===== config.mk =====
export PLATFORM = ihp-sg13g2
export DESIGN_NAME = seq_div_ctrl
export DESIGN_NICKNAME = d
export VERILOG_FILES = /design/src/rtl/seq_div_pkg.sv /design/src/rtl/seq_div_ctrl_div_step.sv /design/src/rtl/seq_div_ctrl.sv
export SDC_FILE = /design/constraint.sdc
export NUM_CORES = 1
export LEC_CHECK = 0
export ABC_AREA = 1
export BUFFER_PORTS_ARGS = -buffer_cell sg13g2_buf_2
export CAP_MARGIN = 20
export CORE_MARGIN = 24
export CORE_UTILIZATION = 62
export CTS_BUF_LIST = sg13g2_buf_2
export CTS_CLUSTER_SIZE = 7
export DETAILED_ROUTE_END_ITERATION = 8
export PLACE_DENSITY_LB_ADDON = 0.08
export SLEW_MARGIN = 20
export SYNTH_ARGS = -nofsm -noshare
export SYNTH_HDL_FRONTEND = slang
export SYNTH_SLANG_ARGS = --single-unit

===== constraint.sdc =====
create_clock -name clk -period 1.9 [get_ports clk]
set_input_delay 0.19 -clock clk [delete_from_list [all_inputs] [get_ports clk]]
set_output_delay 0.19 -clock clk [all_outputs]
set_load 0.02 [all_outputs]

===== src/rtl/seq_div_pkg.sv =====
// Shared types and sizing helpers for the sequential restoring divider.
package seq_div_pkg;

  localparam int DEFAULT_WIDTH = 4;

  typedef enum logic [1:0] {
    IDLE = 2'd0,
    ITER = 2'd1,
    DONE = 2'd2
  } state_e;

  // Iteration counter width; kept at least 1 bit so the counter always exists.
  function automatic int cnt_w(input int width);
    return (width > 1) ? $clog2(width) : 1;
  endfunction

endpackage


===== src/rtl/seq_div_ctrl_div_step.sv =====
// One restoring-division step: shift in a dividend bit, trial-subtract, restore on borrow.
module div_step #(
  parameter int WIDTH = seq_div_pkg::DEFAULT_WIDTH
) (
  input  logic [WIDTH-1:0] rem_i,
  input  logic             bit_i,
  input  logic [WIDTH-1:0] divisor_i,
  output logic [WIDTH-1:0] rem_o,
  output logic             qbit_o
);

  logic [WIDTH:0]   shifted;
  logic [WIDTH+1:0] sum;
  logic             unused_diff_msb;

  assign shifted = {rem_i, bit_i};
  // Carry out of (P' + ~D + 1) is the inverse of the borrow.
  assign sum     = {1'b0, shifted} + {1'b0, ~{1'b0, divisor_i}} + (WIDTH+2)'(1);
  assign qbit_o  = sum[WIDTH+1];
  // A non-negative difference is below the divisor, so its top bit is always zero.
  assign rem_o   = qbit_o ? sum[WIDTH-1:0] : shifted[WIDTH-1:0];
  assign unused_diff_msb = sum[WIDTH];

endmodule


===== src/rtl/seq_div_ctrl.sv =====
// Multi-cycle unsigned restoring divider controller with start/done handshake.
// Optional abort input enabled by defining SEQ_DIV_ABORT_EN.
module seq_div_ctrl
  import seq_div_pkg::*;
#(
  parameter int WIDTH = DEFAULT_WIDTH
) (
  input  logic             clk,
  input  logic             rst_n,
`ifdef SEQ_DIV_ABORT_EN
  input  logic             abort,
`endif
  input  logic             start,
  input  logic [WIDTH-1:0] dividend,
  input  logic [WIDTH-1:0] divisor,
  output logic             busy,
  output logic             done,
  output logic [WIDTH-1:0] quotient,
  output logic [WIDTH-1:0] remainder,
  output logic             div_by_zero
);

  localparam int CW = cnt_w(WIDTH);

  state_e           state_q, state_d;
  logic [CW-1:0]    count_q, count_d;
  logic [WIDTH-1:0] p_q, p_d;
  logic [WIDTH-1:0] sh_q, sh_d;
  logic [WIDTH-1:0] div_q, div_d;
  logic [WIDTH-1:0] quot_q, quot_d;
  logic [WIDTH-1:0] rem_q, rem_d;
  logic             dbz_q, dbz_d;
  logic             busy_q, done_q;
  logic [WIDTH-1:0] step_rem;
  logic             step_qbit;
  logic             abort_w;

`ifdef SEQ_DIV_ABORT_EN
  assign abort_w = abort;
`else
  assign abort_w = 1'b0;
`endif

  div_step #(.WIDTH(WIDTH)) u_step (
    .rem_i     (p_q),
    .bit_i     (sh_q[WIDTH-1]),
    .divisor_i (div_q),
    .rem_o     (step_rem),
    .qbit_o    (step_qbit)
  );

  always_comb begin
    // NOTE: every variable gets a default first so no path leaves it unassigned (no latches).
    state_d = state_q;
    count_d = count_q;
    p_d     = p_q;
    sh_d    = sh_q;
    div_d   = div_q;
    quot_d  = quot_q;
    rem_d   = rem_q;
    dbz_d   = dbz_q;
    unique case (state_q)
      IDLE: begin
        // A start coinciding with the done pulse is dropped.
        if (start && !done_q) begin
          if (divisor == '0) begin
            state_d = DONE;
            quot_d  = '1;
            rem_d   = dividend;
            dbz_d   = 1'b1;
          end else begin
            state_d = ITER;
            div_d   = divisor;
            p_d     = '0;
            sh_d    = dividend;
            count_d = '0;
          end
        end
      end
      ITER: begin
        if (abort_w) begin
          state_d = IDLE;
        end else begin
          p_d     = step_rem;
          sh_d    = {sh_q[WIDTH-2:0], step_qbit};
          count_d = count_q + 1'b1;
          if (count_q == CW'(WIDTH-1)) begin
            state_d = DONE;
            quot_d  = {sh_q[WIDTH-2:0], step_qbit};
            rem_d   = step_rem;
            dbz_d   = 1'b0;
          end
        end
      end
      DONE:    state_d = IDLE;
      default: state_d = IDLE;
    endcase
  end

  // NOTE: sequential state uses non-blocking assignments so all registers update together.
  always_ff @(posedge clk) begin
    if (!rst_n) begin
      state_q <= IDLE;
      count_q <= '0;
      p_q     <= '0;
      sh_q    <= '0;
      div_q   <= '0;
      quot_q  <= '0;
      rem_q   <= '0;
      dbz_q   <= 1'b0;
      busy_q  <= 1'b0;
      done_q  <= 1'b0;
    end else begin
      state_q <= state_d;
      count_q <= count_d;
      p_q     <= p_d;
      sh_q    <= sh_d;
      div_q   <= div_d;
      quot_q  <= quot_d;
      rem_q   <= rem_d;
      dbz_q   <= dbz_d;
      busy_q  <= (state_d == ITER);
      // done is registered from DONE, so it trails the result load by one edge.
      done_q  <= (state_q == DONE);
    end
  end

  assign busy        = busy_q;
  assign done        = done_q;
  assign quotient    = quot_q;
  assign remainder   = rem_q;
  assign div_by_zero = dbz_q;

endmodule


# == After elaboration in Yosys (flattened, before gate mapping) ==
# Cells that the tools add are included.
# word_totals
out_inout_bits,11
wordCells,57
inputBits,11
regBits,27
# classes
eq_ne,8
n_bitwise,2
n_reduce_logical,8
muxes,26
n_addsub,3
# op_table
operator,count
$mux W4,11
$pmux W4 S2,4
$mux W2,5
$ne A2 B2 Y1 const B,4
$pmux W2 S2,2
$add A5 B5 Y6,1
$add A6 B1 Y6 const B,1
$reduce_and A3 Y1,2
$not A4 Y5,1
$eq A2 B1 Y1 const B,2
$eq A2 B2 Y1 const B,2
$logic_not A4 Y1,1
$reduce_and A4 Y1,1
$mux W1,3
$add A2 B1 Y2 const B,1
$logic_not A2 Y1,1
$pmux W1 S2,1
$reduce_bool A2 Y1,1
$logic_and A1 B1 Y1,1
$logic_not A1 Y1,1
$not A1 Y1,1

# == Depth between registers and ports, before layout ==
# Gate-level depths: netlist of the first run.
# logic_depth
depth_word,6
depth_mapped,12
mapped_depth_nobuf,12

# == Cells and area by module ==
# Synthesis of the first run repeated with hierarchy kept, for this count alone.
# unflattened
cells_unflattened,196
area_unflattened_um2,2654.5
# modules_own_cells
module,area_each_um2,seq_area_each_um2,instances,cells_per_inst
seq_div_ctrl,2378.7,1273.7,1,166
div_step,275.8,0.0,1,30

# == Least setup slack after synthesis of the first run ==
# Ideal clock, no wire load.
# synth_path
path_type,reg-to-reg
startpoint,"reg, netlist name busy"
endpoint,reg p_q[1]
stages_incl_launch_ff,10
setup_slack_ps,900
required_time_ps,1777
arrival_ps,876
synth_period_minus_slack_ps,1000
path_buffers,1
setup_ps,123
path_cell_list,dfrbpq_1 inv_1 nor2_1 buf_2 inv_2 nand2_2 inv_1 nand2_1 nor2b_1 nor2_1
# synth_rtl
element,line,source
"end signal, assigned",seq_div_ctrl.sv:116,p_q <= p_d;
"end, declared",seq_div_ctrl.sv:27,"logic [WIDTH-1:0] p_q, p_d;"

==> results of run 1 <==
==> worst max-delay path: stages (launching register included) <==
cell and delay, ns:
dfrbpq_1 0.22, inv_1 0.04, nor2_1 0.16, buf_1 0.22, inv_2 0.14, nand2_2 0.08, buf_1 0.19, o21ai_1 0.11
a21oi_1 0.08
==> Yosys cell counts <==
master	number
a21o_1	1
a21oi_1	19
a221oi_1	1
buf_1	2
buf_2	1
dfrbpq_1	26
inv_1	11
inv_2	3
inv_4	1
nand2_1	12
nand2_2	5
nand2b_1	2
nand3_1	2
nand3b_1	1
nor2_1	20
nor2_2	3
nor2b_1	9
nor3_1	4
nor4_2	1
o21ai_1	22
tiehi	1
xnor2_1	5
xor2_1	1
==> report_power, final <==
group          switching [mW]  internal, mW
Combinational          0.0842        0.0453
Clock                   0.112        0.0563
Sequential             0.0157         0.769
Total                   0.212         0.870
==> sequential cells by signal, indices dropped and copies added (netlist names) <==
register	cells
div_q	4
busy	1
sh_q	4
div_by_zero	1
quotient	4
count_q	2
state_q	1
p_q	4
done	1
remainder	4
==> routing by layer <==
layer,GRT usage [%],wire length [um],vias up,share of wire (%)
Metal1,-,-,613,-
Metal5,0,0,-,0
Metal4,0.1541,182,0,4.2
Metal2,14.98,2567,505,59
Metal3,7.156,1630,39,37
==> logic make-up after synthesis <==
kind of cell,share of synthesized area (%)
DFF,53.26
AOI/OAI and AO/OA,16.69
buffers and inverters,4.856
and+or+nand+nor,21.24
xor gates and xnor gates,3.642
other,0.3035
==> worst max-delay path by stage <==
stage | startpoint | to | slack (ns) | cells past startpoint
CTS | busy | remainder[0] | 0.58 | 10
detailed placement | busy | remainder[0] | 0.61 | 10
floorplan | busy | p_q[1] | 0.90 | 9
finish | busy | sh_q[3] | 0.55 | 8
global placement | busy | sh_q[1] | 0.68 | 8
global route | busy | remainder[0] | 0.43 | 10
==> through the flow <==
step	hold slack (ns)	setup WS, ns	total power, mW
after floorplan	0.2685	0.9004	0.8876
after global placement	0.2750	0.6838	0.9179
after detailed placement	0.2736	0.6144	0.9252
after CTS	0.1687	0.5797	1.082
after global routing	0.1544	0.4323	1.122
final	0.1711	0.5510	1.083
==> layout make-up <==
type / count / area [sq um] / share of cell area [%]
flip-flops and latches: 26 / 1274 / 44.74
multi-input cells: 108 / 994.3 / 34.93
repair buffers: 28 / 241.3 / 8.477
tie cells: 26 / 188.7 / 6.628
inverters: 15 / 92.53 / 3.250
clock buffers: 5 / 45.36 / 1.593
clock inverters: 2 / 10.89 / 0.3824
==> reports/summary.txt, run 1 <==
Mapped cell area - 2391 sq um
Initial antenna violation count - 0
# Post-CTS Setup Buffers - 0
Via count - 1157
Most frequent cells in the layout - dfrbpq_1 (26), tiehi (26), buf_2 (26)
Longest Clk Path Bufs - 2
I/O Pins - 22
Seq cells post-synth - 26
Placed inst area - 2791 sq um
Min cycle time layout - 1.349 ns
Core Area - 3511 sq um
PortBufs - 21
Die W - 110.1 um
Drc violations - 0
Nets@finish - 221
Global Route Usage Sum - 5.334%
Setup CP Type - register to register
Status - finished clean
Crit-path max FO - 8
Total routed wirelength - 4380 um
Register area share after synthesis - 53.26%
Largest net degree at the start of global routing - 9
Placed Cells - 203
Worst Hold Path EP - div_q[2]
Tapcell count - 0
Share of layout cells above drive strength 1 - 18.57%
Final Non-Filler Cells - 210
Final setup violation count - 0
Synth cell types - 23
Worst vdd ir - 3226 uV
Count of final hold-check violations - 0
FMAX - 0.7413 GHz
Later-pin clock latency in the skew report - 0.20 ns
Slew HR - 92.17%
Worst r2r src - busy
Post-DP HPWL - 3600 um
CTS Buf Count - 5
Min-Delay Path Depth - 3
CTS tree - built
CTS sink count - 26
Die height - 110.1 um
Fillers - 146
Global-route wire length before repair - 7236 um
Area Growth Syn to Fin - 19.04%
Routed wire per std cell - 20.86 um
Hold_buf cts - 0
Post-route ant nets - 0
Max H-tree Level - 2
Pwr per Cell Area - 380.3 nW/um^2
Max-fanout violation count - 0
Worst EP required - 1.98 ns
Max-cap violations - 0
Die ar. - 12120 sq um
Post-Syn Instances - 153
Routability cong. - 0.4686
Synth top area share - 53.26%
Slew at the pin closest to its max-slew limit - 0.1963 ns
Worst r2r dst - sh_q[3]
Hold Path Class - input port to register
Vias per cell - 5.510
Hold path startpoint - divisor[2]
Average size of a mapped cell - 15.63 sq um
Final Skew - 0.007943 ns
FP Rows - 15
Initial Util - 68.11%
Crit end category - register
Startpoint Class - register
Final Instance Area - 2847 sq um
Final clock period utilization by the worst path - 71.00%
Clock tree root driver cell - buf_2
R2R cell count - 8
Slew Limit Fails - 0
Leak Pwr - 56.86 nW
Post-Route Utilization - 81.09%
Overflow after GRT - 0
Area leader, netlist - dfrbpq_1
# diodes - 0
Setup tns final - 0 ns
Clk pin slew, worst setup/hold paths - 0.08 ns
Top cells by area, synth - dfrbpq_1 (53%), o21ai_1 (8.3%), a21oi_1 (7.2%)
DR iter-0 viols - 108
Flop2flop setup slack - 0.55 ns
Critical path data arrival time - 1.43 ns
Drt first pass iters - 4
Vias in the first global route - 1146
RSZ-0062 raised after global routing - false
PostCTS Resize Cnt - 0
Yosys warns - 1
(Power assumes the default switching activity.)
==> run 2, diff against run 1 <==
- CORE_UTILIZATION: 62 -> 57
- clock period: 1.9 -> 1.3 ns (I/O delays scaled with it)
==> reports/summary.txt, run 2 (synthesized netlist as in run 1, its figures left out) <==
Final setup violation count - 0
Pwr per Cell Area - 552.9 nW/um^2
Most frequent cells in the layout - tiehi (26), buf_2 (26), dfrbpq_1 (24)
CTS tree - built
Post-route setup slack - 0.1223 ns
Final Power - 1.584 mW
DR iter-0 viols - 137
Post-DP HPWL - 3505 um
Setup tns final - 0 ns
Worst Path Buf+Inv - 3
Startpoint Class - register
WL Metal4 - 97 um
CTS sink count - 26
Drt first pass iters - 4
Setup CP Type - register to register
Share of layout cells above drive strength 1 - 19.34%
Initial Util - 61.47%
Slew HR - 93.34%
Max incr delay on CP - 0.20 ns
Hold Path Class - input port to register
Area Growth Syn to Fin - 19.80%
Hold_buf cts - 0
Slew Limit Fails - 0
Post-route ant nets - 0
Global-route wire length before repair - 6868 um
FP Rows - 16
Vias in the first global route - 1147
I/O Pins - 22
# diodes - 0
Via count - 1125
WL Metal3 - 1702 um
Area taken by flip-flops and latches - 1277 sq um
Nets@finish - 223
Clock tree root driver cell - buf_2
Longest Clk Path Bufs - 2
RSZ-0062 raised after global routing - false
Pre-CTS setup slack - 0.1410 ns
Hold_ws - 0.08340 ns
Die W - 112.8 um
Die height - 112.8 um
Worst vdd ir - 2958 uV
Later-pin clock latency in the skew report - 0.21 ns
Max-cap violations - 0
Wire length on Metal2 - 2451 um
Max H-tree Level - 2
Final Non-Filler Cells - 212
Global Route Usage Sum - 4.971%
Drc violations - 0
Largest net degree at the start of global routing - 9
Placed Cells - 204
Initial antenna violation count - 0
Tapcell count - 0
Final Skew - 0.01342 ns
Critical-path cell list - inv_1 -> nand3b_1 -> nor2_1 -> inv_1 -> nor2_1 -> nor2_2 -> buf_1 -> nor2_1 -> nor2b_1 -> nor2_1
CP top delay family - simple AND/OR/NAND/NOR gates
Slew at the pin closest to its max-slew limit - 0.1670 ns
Die ar. - 12720 sq um
Max-fanout violation count - 0
Leak Pwr - 73.84 nW
Routed wire per std cell - 20.05 um
CTS Buf Count - 5
Overflow after GRT - 0
Fillers - 191
Crit path max-delay cell type - dfrbpq_1
Crit-path max FO - 6
Critical path data arrival time - 1.27 ns
Count of final hold-check violations - 0
Most frequent CP cell - nor2_1
Min cycle time layout - 1.178 ns
Status - finished clean
Vias per cell - 5.307
Multi-input gate area - 994.3 sq um
Core Area - 3890 sq um
Total routed wirelength - 4251 um
Routability cong. - 0.4907
FMAX - 0.8491 GHz
Final clock period utilization by the worst path - 90.59%
Crit end category - register
Clk pin slew, worst setup/hold paths - 0.08 ns
Worst EP required - 1.39 ns
PortBufs - 21
[run 2: cell types whose count changed in the layout (fill, tap and decap cells not counted), sizes merged]
cell,delta
buf,+2
[run 2: final timing paths]
check	start	to	slack, ns	depth (start not counted)
min	divisor[2]	div_q[2]	0.08	3
max	state_q[1]	remainder[1]	0.12	10
max reg2reg	state_q[1]	remainder[1]	0.12	10
min reg2reg	state_q[1]	done	0.31	2
[run 2: per-layer routing]
metal / track usage (%) / part of all wire (%)
Metal5: 0 / 0
Metal4: 0 / 2.3
Metal3: 7.449 / 40
Metal2: 13.13 / 58
[run 2: where the power goes]
group	internal (mW)	switching, mW
clock network	0.0821	0.166
registers	1.13	0.0229
logic	0.0683	0.120
total	1.28	0.308
[run 2: tightest hold or removal path, cell delays in order]
cell,delay [ns]
buf_2,0.07
inv_1,0.03
a21oi_1,0.05
[run 2: area by class of cell]
type                    instances  area share (%)
multi-input cells             108           34.71
flip-flops and latches         26           44.59
inverters                      15           3.230
tie cells                      26           6.586
clock inverters                 2          0.3800
clock buffers                   5           1.583
repair buffers                 30           8.930
[run 2: what timing repair did]
item | CTS | global route
resized for setup | 0 | 2
setup buffers | 0 | 1
setup endpoints to repair | 0 | 4
[run 2: metrics by stage]
step,utilization (%),cell area [sq um]
final,73.65,2865
after global routing,73.65,2865
after CTS,73.37,2854
after detailed placement,71.92,2798
after global placement,71.92,2798
after floorplan,-,2573
==> run 3, diff against run 2 <==
- GPL_TIMING_DRIVEN: unset -> 0
==> reports/summary.txt, run 3 (synthesized netlist as in run 1, its figures left out) <==
DR iter-0 viols - 103
Slew Limit Fails - 0
CTS tree - built
Drt first pass iters - 4
Multi-input gate area - 997.9 sq um
Setup tns final - 0 ns
Via count - 1201
CTS Buf Count - 5
Count of final hold-check violations - 0
Area Growth Syn to Fin - 23.14%
Most frequent cells in the layout - buf_2 (28), tiehi (26), o21ai_1 (22)
Final clock period utilization by the worst path - 90.33%
Switching share of power - 19.57%
Leak Pwr - 69.78 nW
Most frequent CP cell - nand2_2
Crit-path max FO - 5
Final setup violation count - 0
Worst EP required - 1.38 ns
Status - finished clean
Combinational share of power - 13.1%
Die W - 112.8 um
Startpoint Class - register
Register share of total power - 71.8%
Largest net degree at the start of global routing - 9
Min cycle time layout - 1.174 ns
I/O Pins - 22
Worst vdd ir - 4717 uV
Internal power - 1.291 mW
Critical-path cell list - nor2_1 -> o21ai_1 -> nand2_1 -> nand2_2 -> nand2_2 -> nand2_2 -> nand2_2 -> o21ai_1 -> nor2b_1 -> nor2_1
FP Rows - 16
Routed wire per std cell - 21.43 um
Die height - 112.8 um
Routability cong. - 0.4895
Slew at the pin closest to its max-slew limit - 0.1701 ns
Area taken by flip-flops and latches - 1283 sq um
Clock tree root driver cell - buf_2
FMAX - 0.8516 GHz
Global Route Usage Sum - 5.021%
Initial antenna violation count - 0
Clk network pwr share - 15.1%
Post-DP HPWL - 3694 um
Max-fanout violation count - 0
Slew HR - 93.22%
Pwr per Cell Area - 545.1 nW/um^2
Post-route ant nets - 0
Drc violations - 0
Die ar. - 12720 sq um
Vias in the first global route - 1122
Total routed wirelength - 4671 um
Clk pin slew, worst setup/hold paths - 0.07 ns
Post-route setup slack - 0.1257 ns
Post-Route Utilization - 75.70%
Max-cap violations - 0
Nets@finish - 229
Final Skew - 0.006349 ns
Global-route wire length before repair - 6984 um
Max H-tree Level - 2
CTS sink count - 26
Hold_buf cts - 0
Core Area - 3890 sq um
Crit end category - register
Tapcell count - 0
Final Power - 1.605 mW
Hold_ws - 0.1081 ns
Overflow after GRT - 0
# diodes - 0
Vias per cell - 5.509
Critical path data arrival time - 1.25 ns
Pre-CTS setup slack - -0.1171 ns
Crit path max-delay cell type - dfrbpq_2
Commonest non-fill, non-tap cell in the layout - buf_2
Fillers - 197
PortBufs - 20
Later-pin clock latency in the skew report - 0.20 ns
Max incr delay on CP - 0.23 ns
Hold Path Class - input port to register
Share of layout cells above drive strength 1 - 22.94%
Psw - 0.3141 mW
Longest Clk Path Bufs - 2
Setup CP Type - register to register
Initial Util - 61.47%
==> run 3: final cells by class <==
class	count	share of cell area [%]
flip-flops and latches	26	43.56
multi-input cells	108	33.89
repair buffers	33	9.982
tie cells	26	6.408
inverters	15	3.450
clock buffers	5	1.540
plain buffers	3	0.8010
clock inverters	2	0.3697
==> run 3: final timing paths <==
| kind | slack [ns] | to | startpoint | cells after the start |
|---|---|---|---|---|
| setup / recovery | 0.13 | remainder[1] | p_q[0] | 10 |
| hold / removal | 0.11 | div_q[2] | divisor[2] | 3 |
| setup reg to reg | 0.13 | remainder[1] | p_q[0] | 10 |
| hold reg to reg | 0.30 | done | busy | 1 |
==> run 3: power by group through the flow <==
| stage | logic [mW] | clock network, mW | registers [mW] |
|---|---|---|---|
| 2_1_floorplan | 0.128 | 0 | 1.17 |
| 3_3_place_gp | 0.172 | 0 | 1.17 |
| 5_1_grt | 0.234 | 0.276 | 1.15 |
| 3_5_place_dp | 0.185 | 0 | 1.17 |
| 4_1_cts | 0.187 | 0.253 | 1.15 |
| 6_report | 0.210 | 0.243 | 1.15 |
==> run 3: routing by layer <==
metal   up-vias  wire length (um)  track usage (%)
Metal1      623                 -                -
Metal2      540              2711            13.66
Metal3       38              1818            7.219
Metal5        -                 0                0
Metal4        0               141                0
==> run 3: per-stage QoR <==
step	cells	cell area, sq um
2_1_floorplan	178	2573
3_3_place_gp	198	2754
3_5_place_dp	205	2805
4_1_cts	212	2867
5_1_grt	218	2945
6_report	218	2945
==> run 3: critical path: cells and delay by family (launching register included) <==
family	cells	cell delay [ns]
flip-flops	1	0.23
AND/OR/NAND/NOR	8	0.52
AO/OA/AOI/OAI	2	0.30
==> run 3: repair_timing <==
action,CTS,global route
endpoints found under the hold margin,0,0
setup buffers,0,6
gates resized for setup,3,12
pin swaps,0,7
setup endpoints to repair,9,11
